This design was run with a modified .lib file in place of the original IHP SG13G2 PDK's. Gate delays, capacitances and power were changed (see the excerpt below), so these are not the results of the original IHP SG13G2. The PDK's .lef, .gds and wire RC files are unchanged.

===== src/rtl/alu_cmd_sequencer.sv =====
// Command sequencer for the 8-bit combinational ALU: queues opcode/operand commands,
// feeds the ALU from an accumulator and returns each result over a valid/ready port.
module alu_cmd_sequencer #(
    parameter int unsigned DATA_W     = 8,
    parameter int unsigned FIFO_DEPTH = 4
) (
    input  logic              clk,
    input  logic              rst_n,
    input  logic              cmd_valid,
    output logic              cmd_ready,
    input  logic [2:0]        cmd_op,
    input  logic [DATA_W-1:0] cmd_operand,
    input  logic              clr_acc,
    output logic [DATA_W-1:0] alu_a,
    output logic [DATA_W-1:0] alu_b,
    output logic [2:0]        alu_sel,
    input  logic [DATA_W-1:0] alu_out,
    input  logic              alu_ovf,
    output logic              res_valid,
    input  logic              res_ready,
    output logic [DATA_W-1:0] res_data,
    output logic              res_ovf,
    output logic [DATA_W-1:0] acc,
    output logic              busy
);

    localparam int unsigned PTR_W   = $clog2(FIFO_DEPTH);
    localparam logic [PTR_W:0] FULL_CNT = FIFO_DEPTH[PTR_W:0];
    localparam logic [2:0]  OP_ADD  = 3'b100;

    typedef enum logic [1:0] {
        IDLE,
        ISSUE,
        CAPTURE,
        RESULT
    } state_t;

    state_t            state;
    logic [2:0]        fifo_op      [FIFO_DEPTH];
    logic [DATA_W-1:0] fifo_operand [FIFO_DEPTH];
    logic [PTR_W-1:0]  wr_ptr;
    logic [PTR_W-1:0]  rd_ptr;
    logic [PTR_W:0]    count;
    logic [PTR_W:0]    count_next;
    logic              ready_q;
    logic              fifo_empty;
    logic              push;
    logic              pop;

    assign fifo_empty = (count == '0);
    assign push       = cmd_valid && ready_q;
    // Head is consumed only when the FSM moves into ISSUE.
    assign pop        = !fifo_empty && ((state == IDLE) || ((state == RESULT) && res_ready));
    assign count_next = count + (PTR_W+1)'(push) - (PTR_W+1)'(pop);

    assign cmd_ready  = ready_q;
    assign res_valid  = (state == RESULT);
    assign busy       = (state != IDLE) || !fifo_empty;

    always_ff @(posedge clk) begin
        if (push) begin
            fifo_op[wr_ptr]      <= cmd_op;
            fifo_operand[wr_ptr] <= cmd_operand;
        end
    end

    always_ff @(posedge clk or negedge rst_n) begin
        if (!rst_n) begin
            state    <= IDLE;
            wr_ptr   <= '0;
            rd_ptr   <= '0;
            count    <= '0;
            ready_q  <= 1'b0;
            acc      <= '0;
            alu_a    <= '0;
            alu_b    <= '0;
            alu_sel  <= '0;
            res_data <= '0;
            res_ovf  <= 1'b0;
        end else begin
            count   <= count_next;
            ready_q <= (count_next != FULL_CNT);
            if (push) begin
                wr_ptr <= wr_ptr + PTR_W'(1);
            end
            if (pop) begin
                rd_ptr  <= rd_ptr + PTR_W'(1);
                alu_a   <= acc;
                alu_b   <= fifo_operand[rd_ptr];
                alu_sel <= fifo_op[rd_ptr];
            end

            case (state)
                IDLE: begin
                    if (pop) begin
                        state <= ISSUE;
                    end
                end
                ISSUE: begin
                    state <= CAPTURE;
                end
                CAPTURE: begin
                    res_data <= alu_out;
                    acc      <= alu_out;
                    // ALU ovf is stale for every op except add.
                    res_ovf  <= (alu_sel == OP_ADD) && alu_ovf;
                    state    <= RESULT;
                end
                RESULT: begin
                    if (res_ready) begin
                        state <= pop ? ISSUE : IDLE;
                    end
                end
                default: begin
                    state <= IDLE;
                end
            endcase

            if (clr_acc) begin
                acc <= '0;
            end
        end
    end

endmodule


===== config.mk =====
export PLATFORM = ihp-sg13g2
export DESIGN_NAME = alu_cmd_sequencer
export DESIGN_NICKNAME = d
export VERILOG_FILES = /design/src/rtl/alu_cmd_sequencer.sv
export SDC_FILE = /design/constraint.sdc
export NUM_CORES = 1
export LEC_CHECK = 0
export BUFFER_PORTS_ARGS = -buffer_cell sg13g2_buf_2
export CORE_MARGIN = 17
export CORE_UTILIZATION = 61
export CTS_BUF_LIST = sg13g2_buf_2
export CTS_CLUSTER_DIAMETER = 100
export DETAILED_ROUTE_END_ITERATION = 8
export GPL_ROUTABILITY_DRIVEN = 0
export LIB_FILES = /design/modified/sg13g2_stdcell_typ_1p20V_25C.lib
export PLACE_DENSITY = 0.94
export SETUP_SLACK_MARGIN = 0.02
export SKIP_CTS_REPAIR_TIMING = 1
export SYNTH_ARGS = -nofsm -noshare
export SYNTH_HDL_FRONTEND = slang
export SYNTH_SLANG_ARGS = --single-unit
export TNS_END_PERCENT = 20

===== constraint.sdc =====
create_clock -name clk -period 1.7 [get_ports clk]
set_input_delay 0.085 -clock clk [delete_from_list [all_inputs] [get_ports clk]]
set_output_delay 0.085 -clock clk [all_outputs]
set_load 0.01 [all_outputs]

===== ihp-sg13g2_excerpts/config.mk =====
# Excerpt of ihp-sg13g2/config.mk
# The design's config.mk overrides what is set with ?=.
export DONT_USE_CELLS += \
sg13g2_lgcp_1 \
sg13g2_sighold \
sg13g2_slgcp_1 \
sg13g2_dfrbp_2
export IO_PLACER_V ?= Metal2
export IO_PLACER_H ?= Metal3
export CORE_MARGIN ?= 17.5
export PLACE_DENSITY ?= 0.65
export MIN_ROUTING_LAYER    ?= Metal2
export MAX_ROUTING_LAYER    ?= Metal5

===== ihp-sg13g2_excerpts/tech.lef =====
# Excerpt of ihp-sg13g2/lef/sg13g2_tech.lef
LAYER Metal2
  TYPE ROUTING ;
  DIRECTION VERTICAL ;
  PITCH 0.48 ;
  WIDTH 0.20 ;
END Metal2
LAYER Metal3
  TYPE ROUTING ;
  DIRECTION HORIZONTAL ;
  PITCH 0.42 ;
  WIDTH 0.20 ;
END Metal3
LAYER Metal4
  TYPE ROUTING ;
  DIRECTION VERTICAL ;
  PITCH 0.48 ;
  WIDTH 0.20 ;
END Metal4
LAYER Metal5
  TYPE ROUTING ;
  DIRECTION HORIZONTAL ;
  PITCH 0.42 ;
  WIDTH 0.20 ;
END Metal5
# Excerpt of ihp-sg13g2/lef/sg13g2_stdcell.lef
SITE CoreSite
  CLASS CORE ;
  SIZE 0.48 BY 3.78 ;
END CoreSite

===== ihp-sg13g2_excerpts/setRC.tcl =====
# Excerpt of ihp-sg13g2/setRC.tcl
# Resistance in kohm and capacitance in pF, per um of wire. Final timing uses extracted values instead.
set_layer_rc -layer Metal2 -resistance 2.53519E-03 -capacitance 1.69121E-04
set_layer_rc -layer Metal3 -resistance 1.54329E-03 -capacitance 1.82832E-04
set_layer_rc -layer Metal4 -resistance 6.31424E-04 -capacitance 1.66454E-04
set_layer_rc -layer Metal5 -resistance 6.84051E-04 -capacitance 8.57431E-05
set_wire_rc -signal -resistance 2.07259E-03 -capacitance 1.73072E-04
set_wire_rc -clock -resistance 2.48603E-03 -capacitance 1.44812E-04

===== ihp-sg13g2_excerpts/modified/cells.lib =====
/* Modified .lib (not the original IHP SG13G2 values) */
/* Excerpt of the modified library that the flow read. Cells: for some kinds of gate, the type with
   the most total area after synthesis. Some cells of the worst setup path after synthesis are
   included. Some of that path's arcs have their delay table, with only the index points near the
   path's slews and loads. Where several tables fit an arc's edges, the slowest sets its delay;
   tables that set no delay on this path are left out. Further tables are examples, with their first
   few index points only. Everything else is left out. */
/* /design/modified/sg13g2_stdcell_typ_1p20V_25C.lib (modified) */
library (sg13g2_stdcell_typ_1p20V_25C) {
  delay_model : table_lookup;
  capacitive_load_unit (1,pf);
  leakage_power_unit : "1pW";
  time_unit : "1ns";
  voltage_unit : "1V";
  nom_voltage : 1.2;
  power_lut_template (POWER_7x7ds1) {
    variable_1 : input_transition_time;
    variable_2 : total_output_net_capacitance;
  }
  lu_table_template (TIMING_DELAY_7x7ds1) {
    variable_1 : input_net_transition;
    variable_2 : total_output_net_capacitance;
  }
  power_lut_template (passive_POWER_7x1ds1) {
    variable_1 : input_transition_time;
  }
  cell (sg13g2_a21oi_1) {
    area : 9.072;
    cell_leakage_power : 114.477;
    pin (Y) {
      direction : "output";
      function : "!((A1*A2)+B1)";
    }
    pin (A1) {
      direction : "input";
      capacitance : 0.0036167;
    }
    pin (A2) {
      direction : "input";
      capacitance : 0.00365939;
    }
    pin (B1) {
      direction : "input";
      capacitance : 0.00345395;
    }
  }
  cell (sg13g2_a21oi_2) {
    area : 14.5152;
    pin (Y) {
      direction : "output";
      function : "!((A1*A2)+B1)";
      timing () {
        related_pin : "A2";
        timing_sense : negative_unate;
        timing_type : combinational;
        cell_rise (TIMING_DELAY_7x7ds1) {
          index_1 ("0.0966, 0.174");
          index_2 ("0.001, 0.0468");
          values ( \
            "0.0926873, 0.25825", \
            "0.111551, 0.291095" \
          );
        }
      }
    }
    pin (A1) {
      direction : "input";
      capacitance : 0.00697565;
    }
    pin (A2) {
      direction : "input";
      capacitance : 0.00729634;
    }
    pin (B1) {
      direction : "input";
      capacitance : 0.00676813;
    }
  }
  cell (sg13g2_and2_1) {
    area : 9.072;
    cell_leakage_power : 291.733;
    pin (X) {
      direction : "output";
      function : "(A*B)";
      timing () {
        related_pin : "A";
        timing_sense : positive_unate;
        timing_type : combinational;
        cell_rise (TIMING_DELAY_7x7ds1) {
          index_1 ("0.0186, 0.0966");
          index_2 ("0.001, 0.0234");
          values ( \
            "0.0503861, 0.102662", \
            "0.0748503, 0.127866" \
          );
        }
      }
    }
    pin (A) {
      direction : "input";
      capacitance : 0.00294937;
    }
    pin (B) {
      direction : "input";
      capacitance : 0.0029419;
    }
  }
  cell (sg13g2_buf_2) {
    area : 9.072;
    cell_leakage_power : 304.996;
    pin (X) {
      direction : "output";
      function : "A";
    }
    pin (A) {
      direction : "input";
      capacitance : 0.00311692;
    }
  }
  cell (sg13g2_buf_8) {
    area : 23.5872;
    pin (X) {
      direction : "output";
      function : "A";
      timing () {
        related_pin : "A";
        timing_sense : positive_unate;
        timing_type : combinational;
        cell_rise (TIMING_DELAY_7x7ds1) {
          index_1 ("0.0966, 0.174");
          index_2 ("0.001, 0.1872");
          values ( \
            "0.0786899, 0.140864", \
            "0.0993518, 0.163175" \
          );
        }
      }
    }
    pin (A) {
      direction : "input";
      capacitance : 0.0101933;
    }
  }
  cell (sg13g2_dfrbpq_1) {
    area : 48.9888;
    cell_leakage_power : 1097.61;
    pin (Q) {
      direction : "output";
      function : "IQ";
      timing () {
        related_pin : "CLK";
        timing_sense : non_unate;
        timing_type : rising_edge;
        cell_rise (TIMING_DELAY_7x7ds1) {
          index_1 ("0.0186, 0.0966, 0.174");
          index_2 ("0.001, 0.0234, 0.039");
          values ( \
            "0.157875, 0.223772, 0.267521", \
            "0.195822, 0.262299, 0.306165", \
            "0.221748, 0.288102, 0.331958" \
          );
        }
      }
    }
    pin (CLK) {
      direction : "input";
      capacitance : 0.00318513;
      internal_power () {
        rise_power (passive_POWER_7x1ds1) {
          index_1 ("0.0186, 0.0966, 0.174");
          values ( \
            "0.010384, 0.0100209, 0.0100457" \
          );
        }
      }
    }
    pin (D) {
      direction : "input";
      capacitance : 0.00163256;
    }
    pin (RESET_B) {
      direction : "input";
      capacitance : 0.00584966;
    }
    ff (IQ,IQN) {
      clear : "RESET_B'";
      clocked_on : "CLK";
      next_state : "D";
    }
  }
  cell (sg13g2_inv_1) {
    area : 5.4432;
    cell_leakage_power : 62.3732;
    pin (Y) {
      direction : "output";
      function : "!(A)";
      timing () {
        related_pin : "A";
        timing_sense : negative_unate;
        timing_type : combinational;
        cell_rise (TIMING_DELAY_7x7ds1) {
          index_1 ("0.0186, 0.0966");
          index_2 ("0.001, 0.0234");
          values ( \
            "0.0226212, 0.0933866", \
            "0.0438167, 0.140117" \
          );
        }
      }
    }
    pin (A) {
      direction : "input";
      capacitance : 0.00335492;
    }
  }
  cell (sg13g2_mux2_1) {
    area : 18.144;
    cell_leakage_power : 342.411;
    pin (X) {
      direction : "output";
      function : "(!S*A0)+(S*A1)";
      timing () {
        related_pin : "S";
        timing_sense : negative_unate;
        timing_type : combinational;
        when : "(A0 * !A1)";
        cell_fall (TIMING_DELAY_7x7ds1) {
          index_1 ("0.0186, 0.0966, 0.174");
          index_2 ("0.001, 0.0234");
          values ( \
            "0.126132, 0.186262", \
            "0.156513, 0.216577", \
            "0.175872, 0.235829" \
          );
        }
      }
      internal_power () {
        related_pin : "S";
        rise_power (POWER_7x7ds1) {
          index_1 ("0.0186, 0.0966");
          index_2 ("0.001, 0.0234");
          values ( \
            "0.00989368, 0.0103085", \
            "0.00979412, 0.0101879" \
          );
        }
      }
    }
    pin (A0) {
      direction : "input";
      capacitance : 0.00350349;
    }
    pin (A1) {
      direction : "input";
      capacitance : 0.00363461;
    }
    pin (S) {
      direction : "input";
      capacitance : 0.00636339;
    }
  }
  cell (sg13g2_nand2_1) {
    area : 7.2576;
    cell_leakage_power : 146.242;
    pin (Y) {
      direction : "output";
      function : "!(A*B)";
      internal_power () {
        related_pin : "B";
        rise_power (POWER_7x7ds1) {
          index_1 ("0.0186, 0.0966, 0.174");
          index_2 ("0.001, 0.0234, 0.039");
          values ( \
            "0.00197569, 0.00212513, 0.00210013", \
            "0.00182118, 0.00198725, 0.00199251", \
            "0.00193902, 0.00192479, 0.00196238" \
          );
        }
      }
    }
    pin (A) {
      direction : "input";
      capacitance : 0.00279935;
    }
    pin (B) {
      direction : "input";
      capacitance : 0.00288878;
    }
  }
  cell (sg13g2_nand3_1) {
    area : 9.072;
    pin (Y) {
      direction : "output";
      function : "!(A*B*C)";
      timing () {
        related_pin : "C";
        timing_sense : negative_unate;
        timing_type : combinational;
        cell_fall (TIMING_DELAY_7x7ds1) {
          index_1 ("0.0186, 0.0966");
          index_2 ("0.001, 0.0234");
          values ( \
            "0.0468639, 0.157861", \
            "0.0679722, 0.183486" \
          );
        }
      }
    }
    pin (A) {
      direction : "input";
      capacitance : 0.00279338;
    }
    pin (B) {
      direction : "input";
      capacitance : 0.00291921;
    }
    pin (C) {
      direction : "input";
      capacitance : 0.00288979;
    }
  }
  cell (sg13g2_nor3_1) {
    area : 9.072;
    cell_leakage_power : 134.069;
    pin (Y) {
      direction : "output";
      function : "!(A+B+C)";
      timing () {
        related_pin : "A";
        timing_sense : negative_unate;
        timing_type : combinational;
        cell_rise (TIMING_DELAY_7x7ds1) {
          index_1 ("0.0186, 0.0966");
          index_2 ("0.001, 0.0234");
          values ( \
            "0.050666, 0.181897", \
            "0.0675444, 0.199969" \
          );
        }
      }
    }
    pin (A) {
      direction : "input";
      capacitance : 0.00376372;
    }
    pin (B) {
      direction : "input";
      capacitance : 0.00377783;
    }
    pin (C) {
      direction : "input";
      capacitance : 0.00362345;
    }
  }
  cell (sg13g2_o21ai_1) {
    area : 9.072;
    cell_leakage_power : 193.759;
    pin (Y) {
      direction : "output";
      function : "!((A1+A2)*B1)";
      timing () {
        related_pin : "A1";
        timing_sense : negative_unate;
        timing_type : combinational;
        cell_rise (TIMING_DELAY_7x7ds1) {
          index_1 ("0.0186, 0.0966");
          index_2 ("0.001, 0.0234, 0.039");
          values ( \
            "0.0661731, 0.221391, 0.327674", \
            "0.0943948, 0.253472, 0.360035" \
          );
        }
      }
    }
    pin (A1) {
      direction : "input";
      capacitance : 0.00354013;
    }
    pin (A2) {
      direction : "input";
      capacitance : 0.00350763;
    }
    pin (B1) {
      direction : "input";
      capacitance : 0.00337011;
    }
  }
  cell (sg13g2_or2_1) {
    area : 9.072;
    cell_leakage_power : 157.406;
    pin (X) {
      direction : "output";
      function : "(A+B)";
      timing () {
        related_pin : "A";
        timing_sense : positive_unate;
        timing_type : combinational;
        cell_rise (TIMING_DELAY_7x7ds1) {
          index_1 ("0.0186, 0.0966, 0.174");
          index_2 ("0.001, 0.0234, 0.039");
          values ( \
            "0.0631307, 0.137022, 0.185667", \
            "0.104754, 0.179231, 0.227936", \
            "0.131597, 0.207048, 0.255706" \
          );
        }
      }
    }
    pin (A) {
      direction : "input";
      capacitance : 0.0021725;
    }
    pin (B) {
      direction : "input";
      capacitance : 0.00202147;
    }
  }
  cell (sg13g2_tiehi) {
    area : 7.2576;
    cell_leakage_power : 99.8737;
    pin (L_HI) {
      direction : "output";
      function : "1";
    }
  }
  cell (sg13g2_xnor2_1) {
    area : 14.5152;
    cell_leakage_power : 214.244;
    pin (Y) {
      direction : "output";
      function : "!(A^B)";
      timing () {
        related_pin : "A";
        timing_sense : non_unate;
        timing_type : combinational;
        cell_rise (TIMING_DELAY_7x7ds1) {
          index_1 ("0.0186, 0.0966");
          index_2 ("0.001, 0.0234, 0.039");
          values ( \
            "0.055484, 0.190143, 0.281874", \
            "0.0835766, 0.222955, 0.315057" \
          );
        }
      }
    }
    pin (A) {
      direction : "input";
      capacitance : 0.00500339;
    }
    pin (B) {
      direction : "input";
      capacitance : 0.0045286;
    }
  }
}

# results with the modified .lib
[Word-level counts from Yosys, hierarchy flattened]
Memory sizes are Yosys's and may differ from the RTL's. A register that Yosys moved wholly into a read port is not among the register bits.
Cells that the tools add are included.
Operators by class
  $add $sub $neg: 4
  $mul: 0
  divide/modulo/power cells: 0
  magnitude comparators: 0
  equal/unequal tests: 7
  shift-type cells: 0
  multiplexer cells: 8
  bitwise gates (word level): 0
  reductions and logical operators: 14
Operators by type and width (count)
  $mux W8: 2
  $pmux W2 S4: 1
  $add A2 B1 Y2 const B: 2
  $eq A2 B2 Y1 const B: 2
  $logic_and A1 B1 Y1: 4
  $mux W2: 2
  $reduce_bool A2 Y1: 2
  $add A3 B1 Y3: 1
  $eq A3 B3 Y1 const B: 1
  $logic_not A1 Y1: 3
  $logic_not A3 Y1: 1
  $mux W1: 3
  $ne A3 B3 Y1 const B: 1
  $sub A3 B1 Y3: 1
  $eq A2 B1 Y1 const B: 1
  $logic_not A2 Y1: 1
  $logic_or A1 B1 Y1: 2
  $ne A2 B1 Y1 const B: 1
  $ne A2 B2 Y1 const B: 1
  $reduce_and A2 Y1: 1
Storage, ports and cells
  flip-flop bits (word level): 35
  latch bits: 0
  memory bits (writable): 44
  bits in read-only memories: 0
  bits of input ports: 25
  output and inout bits: 39
  logic and storage cells: 44
  memories kept: 2
Memory list
  fifo_operand: words 4, width 8, rd ports 1, clocked after Yosys merged registers in 1, wr ports 1, RTL line 40  | logic [DATA_W-1:0] fifo_operand [FIFO_DEPTH];
  fifo_op: words 4, width 3, rd ports 1, clocked after Yosys merged registers in 1, wr ports 1, RTL line 39  | logic [2:0] fifo_op [FIFO_DEPTH];

[Depth between registers and ports, before layout]
  depth after elaboration: 7
  depth in mapped cells: 5
  mapped depth without buffers: 4

[Worst setup path after synthesis]
No wires, ideal clock.
  path type: flip-flop to flip-flop
  start: reg state[0]
  end: reg alu_a[0]
  library setup time: 0.122 ns
  arrival time: 0.818 ns
  required time: 1.578 ns
  path slack: 0.759 ns
  stages on the path, launching flop included: 5
  cell sequence: dfrbpq_1 -> nand3_1 -> a21oi_2 -> buf_8 -> mux2_1
Between the ends
  word-level cells in the longest chain between the ends: 4
RTL lines
  start: declaration: RTL line 38  | state_t state;
  start signal: assignment: RTL line 111  | state <= pop ? ISSUE : IDLE;
  $eq A2 B2 Y1: RTL line 53  | assign pop = !fifo_empty && ((state == IDLE) || ((state == RESULT) && res_ready));
  $logic_and A1 B1 Y1: RTL line 53
  $logic_or A1 B1 Y1 *: RTL line 53
  $logic_and A1 B1 Y1 *: RTL line 53
  end signal: assignment: RTL line 75  | alu_a <= '0;
  end signal: assignment: RTL line 88  | alu_a <= acc;
  end: declaration: RTL line 14  | output logic [DATA_W-1:0] alu_a,
Mark *: on every way between the ends. The rest lies on a longest branch, timed or not.
A chain may end at the register's enable or synchronous reset.

[Final worst setup path]
  start: reg state[0]
  end: reg alu_a[1]
Same word-level chain as after synthesis.

[Cells and area after synthesis, for the excerpt's cell types]
Instances and area
  dfrbpq_1: count 90, area of all instances 4409.0 um^2
  mux2_1: count 65, area of all instances 1179.4 um^2
  nand2_1: count 22, area of all instances 159.7 um^2
  a21oi_1: count 11, area of all instances 99.8 um^2
  o21ai_1: count 9, area of all instances 81.6 um^2
  xnor2_1: count 5, area of all instances 72.6 um^2
  inv_1: count 13, area of all instances 70.8 um^2
  buf_2: count 7, area of all instances 63.5 um^2
  nor3_1: count 6, area of all instances 54.4 um^2
  buf_8: count 2, area of all instances 47.2 um^2
  and2_1: count 2, area of all instances 18.1 um^2
  nand3_1: count 2, area of all instances 18.1 um^2
  a21oi_2: count 1, area of all instances 14.5 um^2
  or2_1: count 1, area of all instances 9.1 um^2
  tiehi: count 1, area of all instances 7.3 um^2
  types not in the excerpt (11): count 31, area of all instances 627.7 um^2
  total: count 268, area of all instances 6932.7 um^2

[Cell delays on the worst setup path before layout]
No wires, ideal clock.
Start of the path
  path type: flip-flop to flip-flop
  clock arrival at the launching flip-flop: 0.0000 ns
Arcs
  dfrbpq_1: pins CLK -> Q, edge in and out rise -> rise, input transition 0.0000 ns, fanout 7, load 0.0212 pF, cell delay 0.2082 ns
  nand3_1: pins C -> Y, edge in and out rise -> fall, input transition 0.0957 ns, fanout 5, load 0.0197 pF, cell delay 0.1642 ns
  a21oi_2: pins A2 -> Y, edge in and out fall -> rise, input transition 0.1506 ns, fanout 3, load 0.0237 pF, cell delay 0.1929 ns
  buf_8: pins A -> X, edge in and out rise -> rise, input transition 0.1557 ns, fanout 10, load 0.0642 pF, cell delay 0.1160 ns
  mux2_1: pins S -> X, edge in and out rise -> fall, input transition 0.0421 ns, fanout 1, load 0.0016 pF, cell delay 0.1370 ns
At the end point
  arrival time: 0.8183 ns
  required time: 1.5777 ns
  path slack: 0.7594 ns

# results with the modified .lib
==> impl_metrics.json <==
{
  "start_util_pct": 64.0,
  "p_total_uw": 7430,
  "end_kind": "register",
  "fin_crit_ps": 1290,
  "cp_max_fo": 8,
  "grt_use_total_pct": 8.46,
  "postRouteAntennaNets": 0,
  "htreeDepth": 4,
  "critPathKind": "register to register",
  "overflow": 0,
  "dieHeight_microns": 141,
  "regArea_sq_mm": 0.00441,
  "cts_tree": "done",
  "vias_per_cell": 6.16,
  "place_ws_ps": 455,
  "fin_skew_ps": 16.9,
  "setup_ws_ps": 410,
  "tightest_slew_ps": 309,
  "io_pins": 64,
  "die_area_sq_mm": 0.0198,
  "leakagePower_uw": 0.382,
  "r2r.worst_path.cells": 4,
  "maxSlewViolCount": 0,
  "syn_area_per_cell_sq_um": 25.9,
  "fin_crit_sh_pct": 75.9,
  "ys_ff_latch": 90,
  "hold_end": "state[0]",
  "grt_pass1_vias": 2599,
  "whs_path_depth": 3,
  "r2r-start": "state[0]",
  "first_pass_iters": 4,
  "cts-buffers-inserted": 17,
  "crit_buf_inv": 1,
  "clkSinkCount": 90,
  "routedWlPerCell_microns": 29.9,
  "min-delay-start": "res_ready",
  "die_width_microns": 141,
  "antenna_found_initial": 0,
  "worstPathCellList": "nand3_1, a21oi_2, buf_2, mux2_1",
  "multi_input_area_sq_mm": 0.00231,
  "syn_area_sq_mm": 0.00693,
  "power.density_mw_per_mm2": 882,
  "root_buffer": "buf_2",
  "grt_pass1_wl_microns": 18300,
  "num_vias": 2655,
  "crit_arrival_ps": 1450,
  "drc": 0,
  "reg2reg_slack_ps": 410,
  "diodes": 0,
  "synth.distinct_cells": 26,
  "rsz0062_at_grt": "false",
  "grt_max_degree": 17,
  "reg2reg_to": "alu_a[1]",
  "slew_headroom_pct": 87.7,
  "yosysSeqAreaShare_pct": 63.6,
  "drive_above_1_share_pct": 19.7,
  "wl_microns": 12900,
  "slowest_delay_ps": 330,
  "hpwlAfterDp_microns": 9240,
  "hp-class": "input port to register",
  "slowest_stage": "a21oi_2",
  "maxCapViolCount": 0,
  "critPathRequiredTime_ps": 1860,
  "violations": "max-fanout violations",
  "max-vdd-ir-drop_v": 0.00757,
  "cp_top_family": "compound AO/OA/AOI/OAI gates",
  "drv_fanout": 1,
  "row_count": 27,
  "start_kind": "register",
  "status": "finished with violations",
  "tns_ps": 0,
  "syn_inst": 268,
  "max_clock_freq_mhz": 775,
  "drtIter0Drc": 211,
  "setup_viol": 0,
  "ys_warn_count": 1,
  "n_fill_cell": 379,
  "nNetsFinal": 452,
  "clkLatencyLatePin_ps": 290,
  "path_clk_slew_ps": 70,
  "io_buffers": 63,
  "fp.coreArea_sq_mm": 0.0108,
  "final_hold_viol_count": 0,
  "clockBufferDepth": 2,
  "area_growth_pct": 21.5,
  "tapCellCount": 0
}
==> state kept, by name, indices dropped and copies added, names as in the netlist <==
signal        count
res_data          8
cmd_ready         1
alu_a             8
res_ovf           1
alu_sel           3
count             3
wr_ptr            2
alu_b             8
rd_ptr            2
fifo_op          12
acc               8
fifo_operand     32
state             2
==> layer usage <==
layer   part of all wire, %  wire (microns)  track usage, %
Metal2                   55            7020            23.7
Metal3                   37            4730            11.2
Metal4                  8.8            1130           0.447
Metal5                    0               0               0
==> power by group <==
group | switching (uW) | internal [uW]
logic | 954 | 1370
clock network | 479 | 228
registers | 488 | 3910
total | 1920 | 5500
==> cells by family after synthesis <==
group | synth area share, %
and+or+nand+nor | 4.97
other | 0.105
buffers and inverters | 2.93
AOI/OAI and AO/OA | 4.08
DFF | 63.6
muxes | 23.1
xor gates and xnor gates | 1.26
==> layout make-up <==
| cell class | instances | area share [%] |
|---|---|---|
| sequential | 90 | 52.4 |
| multi-input combinational | 152 | 27.5 |
| timing repair buffer | 109 | 13.3 |
| tie | 44 | 3.79 |
| clock buffer | 17 | 1.83 |
| inverter | 13 | 0.840 |
| clock inverter | 6 | 0.388 |
==> stage by stage <==
step | hold WS [ps] | instance area (sq um) | std cells | util [%]
CTS | -49.0 | 8050 | 408 | 74.3
global route | 18.2 | 8420 | 431 | 77.8
floorplan | 143 | 7240 | 311 | -
detailed placement | 255 | 7860 | 385 | 72.6
global placement | 248 | 7860 | 385 | 72.6
finish | 62.2 | 8420 | 431 | 77.8
==> how the worst max path moves through the flow <==
stage / startpoint / endpoint / cells after the start
after floorplan: state[0] / alu_a[0] / 4
after global placement: state[0] / rd_ptr[1] / 5
after detailed placement: state[0] / alu_b[2] / 4
after CTS: state[0] / alu_b[4] / 4
after global routing: state[0] / alu_b[4] / 4
final: state[0] / alu_a[1] / 4
==> worst register-to-register path, delay by kind of cell, from the launching register on <==
family	cells	stage delay (ps)
multiplexers	1	170
AO/OA/AOI/OAI	1	330
buffers and inverters	1	210
flip-flops	1	260
AND/OR/NAND/NOR	1	200
==> cell usage after synthesis <==
cell type	instances	area share (%)
buf_8	2	0.68
a221oi_1	1	0.21
mux2_1	65	17
buf_2	7	0.92
tiehi	1	0.10
nor2_1	4	0.42
nand2b_1	2	0.26
a21oi_2	1	0.21
o21ai_1	9	1.2
nand3b_1	1	0.18
and2_1	2	0.26
dfrbpq_1	90	64
xnor2_1	5	1.0
inv_1	13	1.0
and4_1	1	0.21
nor4_1	1	0.16
a22oi_1	2	0.31
buf_1	3	0.31
nand3_1	2	0.26
mux4_1	11	6.0
a21o_1	4	0.73
nand2_1	22	2.3
a21oi_1	11	1.4
nor3_1	6	0.79
xor2_1	1	0.21
or2_1	1	0.13
==> cell usage in the layout, fill, tap and decap left out <==
cell           count
xnor2_1            5
inv_1             19
xor2_1             1
and4_1             1
a22oi_1            2
dfrbpq_1          90
mux2_1            65
buf_2             84
nor2_1             4
o21ai_1            9
a21oi_1           11
nand2b_1           2
nor3_1             6
a21oi_2            1
a21o_1             4
nor4_1             1
nand2_1           22
a221oi_1           1
nand3_1            2
and2_1             2
tiehi             44
or2_1              1
nand3b_1           1
buf_1             19
mux4_1            11
dlygate4sd3_1     23
No activity file was read; power rests on OpenSTA's default activity.
